[src/rtl/reaction_ctrl.sv]
// Reaction-time game controller: random pre-stimulus delay, LED stimulus,
// then measures press latency in ms using an external up/down timer.
module reaction_ctrl #(
    parameter int MAX_MS       = 2047,
    parameter int MIN_DELAY_MS = 100,
    localparam int W           = $clog2(MAX_MS)
) (
    input  logic         i_clk,
    input  logic         i_reset,
    input  logic         i_button_pressed,
    input  logic [W-1:0] i_rand_value,
    input  logic [W-1:0] i_timer_value,
    input  logic         i_max_reached,
    output logic         o_timer_reset,
    output logic         o_timer_up,
    output logic         o_timer_enable,
    output logic [W-1:0] o_timer_start_value,
    output logic         o_led_on,
    output logic [W-1:0] o_result_ms,
    output logic         o_result_valid,
    output logic         o_false_start,
    output logic         o_timeout,
    output logic [2:0]   o_state
);

    // state       | meaning
    // IDLE        | waiting for first press, timer held in load
    // ARM         | load countdown with random delay
    // DELAY       | counting down, LED off
    // ARM_UP      | clear timer for measurement, LED on
    // MEASURE     | counting up, waiting for press
    // DONE        | reaction time captured
    // FALSE_START | pressed before LED
    // TIMEOUT     | no press before full scale
    typedef enum logic [2:0] {
        IDLE        = 3'd0,
        ARM         = 3'd1,
        DELAY       = 3'd2,
        ARM_UP      = 3'd3,
        MEASURE     = 3'd4,
        DONE        = 3'd5,
        FALSE_START = 3'd6,
        TIMEOUT     = 3'd7
    } state_t;

    localparam logic [W-1:0] MIN_D = W'(MIN_DELAY_MS);
    localparam logic [W-1:0] MAX_V = W'(MAX_MS);

    state_t       r_state;
    state_t       w_next;
    logic [W-1:0] r_delay;
    logic [W-1:0] r_result;
    logic [W-1:0] w_delay_next;
    logic [W-1:0] w_result_next;
    logic         w_latch_delay;
    logic         w_capture;

    // Floor keeps the countdown load non-zero and humanly fair.
    assign w_delay_next = (i_rand_value < MIN_D) ? MIN_D : i_rand_value;

    always_ff @(posedge i_clk) begin
        if (i_reset) begin
            r_state  <= IDLE;
            r_delay  <= MIN_D;
            r_result <= '0;
        end else begin
            r_state <= w_next;
            if (w_latch_delay) r_delay <= w_delay_next;
            if (w_capture)     r_result <= w_result_next;
        end
    end

    always_comb begin
        w_next         = r_state;
        w_latch_delay  = 1'b0;
        w_capture      = 1'b0;
        w_result_next  = r_result;
        o_timer_reset  = 1'b0;
        o_timer_up     = 1'b0;
        o_timer_enable = 1'b0;
        o_led_on       = 1'b0;
        o_result_valid = 1'b0;
        o_false_start  = 1'b0;
        o_timeout      = 1'b0;
        case (r_state)
            IDLE: begin
                o_timer_reset = 1'b1;
                if (i_button_pressed) begin
                    w_next        = ARM;
                    w_latch_delay = 1'b1;
                end
            end
            ARM: begin
                o_timer_reset = 1'b1;
                w_next        = DELAY;
            end
            DELAY: begin
                o_timer_enable = 1'b1;
                if (i_button_pressed)          w_next = FALSE_START;
                else if (i_timer_value == '0)  w_next = ARM_UP;
            end
            ARM_UP: begin
                o_timer_reset = 1'b1;
                o_timer_up    = 1'b1;
                o_led_on      = 1'b1;
                if (i_button_pressed) begin
                    w_next        = DONE;
                    w_capture     = 1'b1;
                    w_result_next = '0;
                end else begin
                    w_next = MEASURE;
                end
            end
            MEASURE: begin
                o_timer_enable = 1'b1;
                o_timer_up     = 1'b1;
                o_led_on       = 1'b1;
                if (i_button_pressed) begin
                    w_next        = DONE;
                    w_capture     = 1'b1;
                    w_result_next = i_timer_value;
                end else if (i_max_reached) begin
                    w_next        = TIMEOUT;
                    w_capture     = 1'b1;
                    w_result_next = MAX_V;
                end
            end
            DONE, FALSE_START, TIMEOUT: begin
                o_result_valid = (r_state == DONE);
                o_false_start  = (r_state == FALSE_START);
                o_timeout      = (r_state == TIMEOUT);
                if (i_button_pressed) begin
                    w_next        = ARM;
                    w_latch_delay = 1'b1;
                end
            end
            default: w_next = IDLE;
        endcase
    end

    assign o_timer_start_value = r_delay;
    assign o_result_ms         = r_result;
    assign o_state             = r_state;

endmodule

[config.mk]
export PLATFORM = ihp-sg13g2
export DESIGN_NAME = reaction_ctrl
export DESIGN_NICKNAME = d
export VERILOG_FILES = /design/src/rtl/reaction_ctrl.sv
export SDC_FILE = /design/constraint.sdc
export NUM_CORES = 1
export LEC_CHECK = 0
export BUFFER_PORTS_ARGS = -buffer_cell sg13g2_buf_1
export CAP_MARGIN = 0
export CORE_MARGIN = 24
export CORE_UTILIZATION = 46
export CTS_CLUSTER_SIZE = 7
export DETAILED_ROUTE_END_ITERATION = 10
export PLACE_DENSITY = 0.77
export SYNTH_ARGS = -nofsm -noshare
export SYNTH_HDL_FRONTEND = slang
export SYNTH_SLANG_ARGS = --single-unit
[constraint.sdc]
create_clock -name i_clk -period 0.9 [get_ports i_clk]
set_input_delay 0 -clock i_clk [delete_from_list [all_inputs] [get_ports i_clk]]
set_output_delay 0 -clock i_clk [all_outputs]
set_load 0.02 [all_outputs]
# Yosys cells after proc, flatten, opt, wreduce, memory -nomap -nowiden
# Cells that the tools add are included.
# W data, S select, Z words.
[totals]
regBits = 25
n_memories = 0
wordCells = 48
rom_bits = 0
input_bits = 26
out_inout_bits = 32
mem_bits_rw = 0
latch_bits = 0
[op_classes]
n_eq_ne = 11
shifts = 0
n_mux = 23
n_mul = 0
reduce_logical = 10
n_bitwise = 0
add_sub_neg = 0
order_cmp = 1
div = 0
[op_table]
columns = ["operator", "count"]
rows = [
  ["$mux W11", 4],
  ["$pmux W11 S2", 1],
  ["$mux W3", 5],
  ["$pmux W3 S5", 1],
  ["$eq A3 B3 Y1 const B", 4],
  ["$logic_not A11 Y1", 1],
  ["$lt A11 B7 Y1 const B", 1],
  ["$mux W1", 11],
  ["$eq A3 B2 Y1 const B", 2],
  ["$ne A3 B3 Y1 const B", 2],
  ["$reduce_or A3 Y1", 2],
  ["$reduce_and A4 Y1", 1],
  ["$reduce_or A2 Y1", 2],
  ["$reduce_or A4 Y1", 1],
  ["$eq A3 B1 Y1 const B", 1],
  ["$logic_not A3 Y1", 1],
  ["$reduce_and A3 Y1", 1],
  ["$ne A2 B1 Y1 const B", 1],
  ["$ne A2 B2 Y1 const B", 1],
  ["$pmux W1 S2", 1],
  ["$reduce_bool A2 Y1", 1],
]

# Depth between registers and ports, before layout
# Gate-level depths: netlist of the first run.
[depth]
word_depth = 4
ltp_mapped = 6
ltp_nobuf = 4

# Worst setup path after synthesis of the first run
# OpenSTA, ideal clock, no wires.
[synth_timing]
path_kind = "register to register"
startpoint = "reg r_state[0], in the netlist o_state[0]"
endpoint = "reg r_result[9], in the netlist o_result_ms[9]"
path_stages_with_launch = 6
required_time_ns = 0.778
path_buffers = 2
t_arrival_ns = 0.909
synth_period_minus_slack_ns = 1.031
setup_slack_ns = -0.131
setup_time_ns = 0.122
cell_sequence = "dfrbpq_1 -> buf_16 -> nand2_1 -> o21ai_1 -> buf_8 -> mux2_1"
[synth_via]
elab_chain_len = 3
word_cells_on_any_way = 8
cone_classes = "eq/ne (4); mux (2); reduce/logical (2)"
[synth_rtl]
columns = ["element", "line", "source"]
rows = [
  ["start, declared", "49", "state_t r_state;"],
  ["start signal, assigned", "67", "r_state <= w_next;"],
  ["$eq A3 B3 Y1 or $eq A3 B2 Y1 (tied branches)", "85", "case (r_state)"],
  ["$ne A3 B3 Y1 (no line), or another cell as far along", "-", ""],
  ["$reduce_and A4 Y1 (no line)", "-", ""],
  ["end signal, assigned", "69", "if (w_capture) r_result <= w_result_next;"],
  ["end, declared", "52", "logic [W-1:0] r_result;"],
]
# Several ways; a longest one is shown, not always the timed one.
# A chain may end at the register's enable or synchronous reset.

# Final worst setup path of the first run
[layout_timing]
startpoint = "reg r_state[1], in the netlist o_state[1]"
endpoint = "reg r_result[0], in the netlist o_result_ms[0]"
# Same word-level chain as after synthesis.

==> qor.yml, run 1 <==
hold_slack_final_ps: 35.0
post_drt_wl_per_cell_um: 22.5
grt_start_max_net_pins: 9
powerDensity_mw_per_mm2: 921
die_w_um: 125
busiest_layer: "Metal2"
synth_simple_gate_area_share_pct: 20.3
yosysUniqueCellTypes: 27
gr-usage-metal4_pct: 0
global_route.usage.total_pct: 5.44
die_height_um: 125
instances_no_fill: 275
initialDrtViolationCount: 70
worstSetupPathType: "reg2reg"
route.final.wire_length_mm: 6.19
max_cap_viol_count: 0
yosys.area_share.xor_xnor_pct: 1.60
area_grow_syn2layout_pct: 33.2
insertedDiodeCount: 0
post-dp-hpwl_mm: 4.88
numCtsBuffers: 5
synth-seq-cells: 25
synth-compound-area-share_pct: 11.1
worst_hold_path_type: "in2reg"
vias_per_cell: 5.05
detailroute.via_count: 1388
fill_cells: 295
fin_worst_skew_ps: 4.37
largest_family_of_logic_cells_by_synthesized_area: "simple AND/OR/NAND/NOR gates"
netlist_top_cells_area: "dfrbpq_1, a21oi_1, mux2_1, nand2_1, nor2b_1"
synth_top_area_share_pct: 45.0
violations_in_the_final_reports: "setup timing"
synth_top_cells_by_count: "dfrbpq_1, a21oi_1, nand2_1"
antenna_found_initial: 0
wire_length_of_the_first_global_routing_pass_mm: 9.43
endpoint_kind: "flop"
cts_tree: "built"
required_ps: 980
critPathTopFamily: "simple AND/OR/NAND/NOR gates"
run_status: "finished, violations left"
cell_accounting_for_the_most_synthesized_area: "dfrbpq_1"
slowest_delay_ps: 210
post_synth_mux_area_share_pct: 8.87
placeable_core_region_mm2: 0.00552
finalHoldViolations: 0
clock_sinks: 25
cts_max_path_buffers: 2
crit_arrival_ps: 1030
gpl.final_weighted_congestion: 0.553
pins_over_their_fanout_limit: 0
clkTransAtPathRegs_ps: 50
synth_seq_area_share_pct: 45.0
starting_utilization_of_the_core_area_pct: 49.3
worst-path-buf-inv: 1
cp_max_fo: 5
netlist_instances: 166
p_total_mw: 3.33
slew_headroom_pct: 92.9
port_buffers: 57
crit_path_max_delay_cell_type: "dfrbpq_2"
rsz_0062_raised_after_global_routing: "yes"
crit_path_start_kind: "flop"
die-area_mm2: 0.0156
timing_worst_slew_pin_value_ps: 178
synthesis.area_per_instance_um2: 16.4
finalNetCount: 300
power.ir.vdd_worst_mv: 10.4
synth_flop_cell: "dfrbpq_1"
drt_pass1_iterations: 5
drive_gt1_share_pct: 17.8
htree_levels: 2
synth.most_common_cell: "dfrbpq_1"
place.detailed.instances: 258
nWellTaps: 0
mappedNetlistArea_mm2: 0.00272
gr-usage-metal3_pct: 8.51
grt_pass1_vias: 1447
worstSkewPairLatency_ps: 190
worst_slack_ps: -52.6
setup_tns_ps: -437
finalMaxSlewViolations: 0
fmax_ghz: 1.05
antenna_nets_post_route: 0
final_period_util_pct: 106
top_level_ports: 58
grt.metal2_usage_pct: 13.8
grt_overflow: 0
leakage_nw: 137
post-route-drc-count: 0
final_period_minus_worst_setup_slack_ps: 953
cp_cell_sequence: "nor2_2 > nand3_1 > o21ai_1 > buf_2 > mux2_2"
timing.final.setup_violations: 17
cts_root_cell: "buf_4"
synth_warnings: 1
placementRows: 19
## per-layer routing
| metal | wire length (um) | share of wire (%) |
|---|---|---|
| Metal5 | 0 | 0 |
| Metal4 | 57 | 0.92 |
| Metal3 | 2700 | 44 |
| Metal2 | 3430 | 55 |
## cells by family (layout without fill, tap and decap cells)
family / count (synthesis) / after routing
multiplexers: 13 / 13
XOR/XNOR: 3 / 3
other: 1 / 25
AND/OR/NAND/NOR: 65 / 65
AO/OA/AOI/OAI: 32 / 32
flip-flops: 25 / 25
buffers and inverters: 27 / 112
## state kept, by name (all words and copies together), names as in the netlist
name                 cells
o_result_ms             11
o_timer_start_value     11
o_state                  3
## power breakdown
part / switching, mW / internal, mW
Clock: 0.240 / 0.215
Combinational: 0.609 / 0.535
Sequential: 0.0615 / 1.67
## metrics by stage
stage | setup WS, ps | util, % | area (um2)
floorplan | -66.6 | - | 2920
global placement | -3.86 | 59.3 | 3270
detailed placement | -42.4 | 59.3 | 3270
CTS | -16.8 | 64.1 | 3540
global route | -92.6 | 65.7 | 3620
finish | -52.6 | 65.7 | 3620
## timing repair
| item | in CTS | in global routing |
|---|---|---|
| resized for setup | 14 | 18 |
| hold buffers | 6 | 0 |
| hold endpoints to repair | 6 | 0 |
| setup endpoints to repair | 24 | 27 |
| pin swaps | 6 | 11 |
| setup buffers | 2 | 1 |
## tightest hold or removal path, stage by stage
cell and delay, ps:
buf_1 80, nand3_1 50, a21oi_1 60
## placed cells by master (no fill, tap or decap)
cell	n
a21oi_1	13
a21oi_2	9
a221oi_1	2
a22oi_1	1
and2_1	5
buf_1	71
buf_2	7
buf_4	7
buf_8	4
dfrbpq_1	22
dfrbpq_2	3
dlygate4sd3_1	6
inv_1	17
mux2_1	10
mux2_2	3
nand2_1	9
nand2_2	10
nand2b_1	1
nand3_1	6
nand4_1	1
nor2_1	6
nor2_2	3
nor2b_1	13
nor2b_2	1
nor3_1	2
nor3_2	1
nor4_1	4
o21ai_1	7
or2_1	2
or2_2	1
tiehi	25
xnor2_1	3
## final timing paths
| kind | endpoint | start | slack, ps | cells past startpoint |
|---|---|---|---|---|
| max reg2reg | o_result_ms[0] | o_state[1] | -50 | 5 |
| max | o_result_ms[0] | o_state[1] | -50 | 5 |
| min | o_timer_start_value[4] | i_rand_value[4] | 40 | 3 |
| min reg2reg | o_timer_start_value[0] | o_timer_start_value[0] | 300 | 2 |
## area by class of cell
class	instances	area, um2	area share [%]
clock buffers	5	72.6	2.00
clock inverters	3	16.3	0.451
inverters	14	76.2	2.10
multi-input cells	113	1240	34.4
flip-flops and latches	25	1230	34.0
tie cells	25	181	5.01
repair buffers	90	800	22.1
Note: power is estimated with default switching activity, not from simulation.
==> run 2, diff against run 1 <==
- CORE_UTILIZATION: 46 -> 45
- PLACE_DENSITY: 0.77 -> 0.76
==> run 2 against run 1 <==
Effect of this change:
- the flow still finishes with violations (setup timing)
- largest cell class is now flip-flops and latches
- core utilization increased by 3.5 points
- clock power increased by 2%
- critical path type unchanged
- fmax decreased by 0.16%
- via count increased by 4.5%
- clock skew increased by 1.0 ps
==> qor.yml, run 2 (synthesis results as in run 1) <==
run_status: "finished, violations left"
violations_in_the_final_reports: "setup timing"
detailroute.via_count: 1451
htree_levels: 2
finalHoldViolations: 0
max_cap_viol_count: 0
pins_over_their_fanout_limit: 0
grt_pass1_vias: 1468
finalMaxSlewViolations: 0
global_route.usage.total_pct: 5.33
nWellTaps: 0
placeable_core_region_mm2: 0.00555
wire_length_of_the_first_global_routing_pass_mm: 9.37
drive_gt1_share_pct: 19.2
worstSkewPairLatency_ps: 200
required_ps: 980
crit_arrival_ps: 1030
post-route-drc-count: 0
fin_worst_skew_ps: 5.37
clkTransAtPathRegs_ps: 50
cts_tree: "built"
timing.final.setup_violations: 25
finalNetCount: 311
endpoint_kind: "flop"
numCtsBuffers: 5
final_common_cell: "buf_1"
fmax_ghz: 1.05
final_period_minus_worst_setup_slack_ps: 954
cp_max_fo: 8
worst_slack_ps: -54.1
grt_start_max_net_pins: 9
die_height_um: 126
starting_utilization_of_the_core_area_pct: 49.0
hold_slack_final_ps: 12.3
initialDrtViolationCount: 71
area_of_combinational_cells_with_multiple_inputs_mm2: 0.00122
top_level_ports: 58
worstReg2RegEnd: "o_result_ms[0]"
drt_pass1_iterations: 4
layout.area.seq_mm2: 0.00123
antenna_nets_post_route: 0
final_period_util_pct: 106
worst_r2r_startpoint: "o_state[2]"
fill_cells: 285
placementRows: 19
port_buffers: 57
rsz_0062_raised_after_global_routing: "yes"
r2r_cells: 6
leakage_nw: 130
cts_root_cell: "buf_4"
area_grow_syn2layout_pct: 41.2
crit_path_start_kind: "flop"
post_drt_wl_per_cell_um: 22.5
route.final.wire_length_mm: 6.43
layout_cell_area_excl_fill_mm2: 0.00384
cts_max_path_buffers: 2
antenna_found_initial: 0
mostFrequentLayoutCells: "buf_1, tiehi, dfrbpq_1"
post-dp-hpwl_mm: 4.98
timing_worst_slew_pin_value_ps: 191
worst_hold_path_type: "in2reg"
clock_sinks: 25
grt_overflow: 0
gpl.final_weighted_congestion: 0.547
powerDensity_mw_per_mm2: 966
vias_per_cell: 5.07
placed_cell_area_mm2: 0.00331
setup_tns_ps: -903
insertedDiodeCount: 0
die-area_mm2: 0.0158
slew_headroom_pct: 92.4
worstHoldEndpoint: "o_timer_start_value[8]"
timing.hold.worst.start: "i_rand_value[8]"
r2r_setup_slack_ps: -50
hold_depth: 3
die_w_um: 126
power.ir.vdd_worst_mv: 12.9
worstSetupPathType: "reg2reg"
[run 2: how the worst max path moves through the flow]
stage	cells after the start	slack (ps)	endpoint	startpoint
after global placement	5	-30	o_result_ms[6]	o_state[2]
after floorplan	6	-70	o_result_ms[9]	o_state[0]
after CTS	6	-20	o_timer_start_value[4]	o_state[0]
final	6	-50	o_result_ms[0]	o_state[2]
after global routing	5	-120	o_timer_enable	o_state[2]
after detailed placement	4	-80	o_result_ms[0]	o_state[2]
[run 2: critical path: stages (launching register included)]
cell and delay, ps:
dfrbpq_2 220, buf_2 100, nand3_1 80, o21ai_1 50, buf_2 120, buf_8 90, mux2_2 170
[run 2: layout make-up]
type                            count  share of cell area (%)
Sequential cell                    25                    32.0
Multi-Input combinational cell    113                    31.6
Timing Repair Buffer              101                    27.3
Tie cell                           25                    4.72
Inverter                           14                    1.98
Clock buffer                        5                    1.89
Clock inverter                      3                   0.425
[run 2: metrics by stage]
step | util, % | std cells | total power [mW] | setup slack (ps)
after floorplan | - | 190 | 2.59 | -66.6
after CTS | 66.1 | 283 | 3.47 | -21.5
after global routing | 69.2 | 286 | 3.89 | -122
after detailed placement | 59.7 | 264 | 2.76 | -76.6
final | 69.2 | 286 | 3.71 | -54.1
after global placement | 59.7 | 264 | 2.75 | -31.2
[run 2: timing repair]
item	4_1_cts	5_1_grt
gates resized for setup	26	19
setup buffers	6	4
hold endpoints to repair	5	0
endpoints found under the setup margin	26	29
pin swaps	7	9
hold buffers	5	0
[run 2: where the power goes]
part / internal [mW] / switching [mW]
Clock: 0.216 / 0.247
Combinational: 0.839 / 0.670
Sequential: 1.67 / 0.0638
[run 2: layer usage]
metal | track usage, % | wire, um | up-vias
Metal3 | 8.99 | 2990 | 39
Metal1 | - | - | 783
Metal4 | 0 | 172 | 0
Metal2 | 12.7 | 3270 | 629
Metal5 | 0 | 0 | -
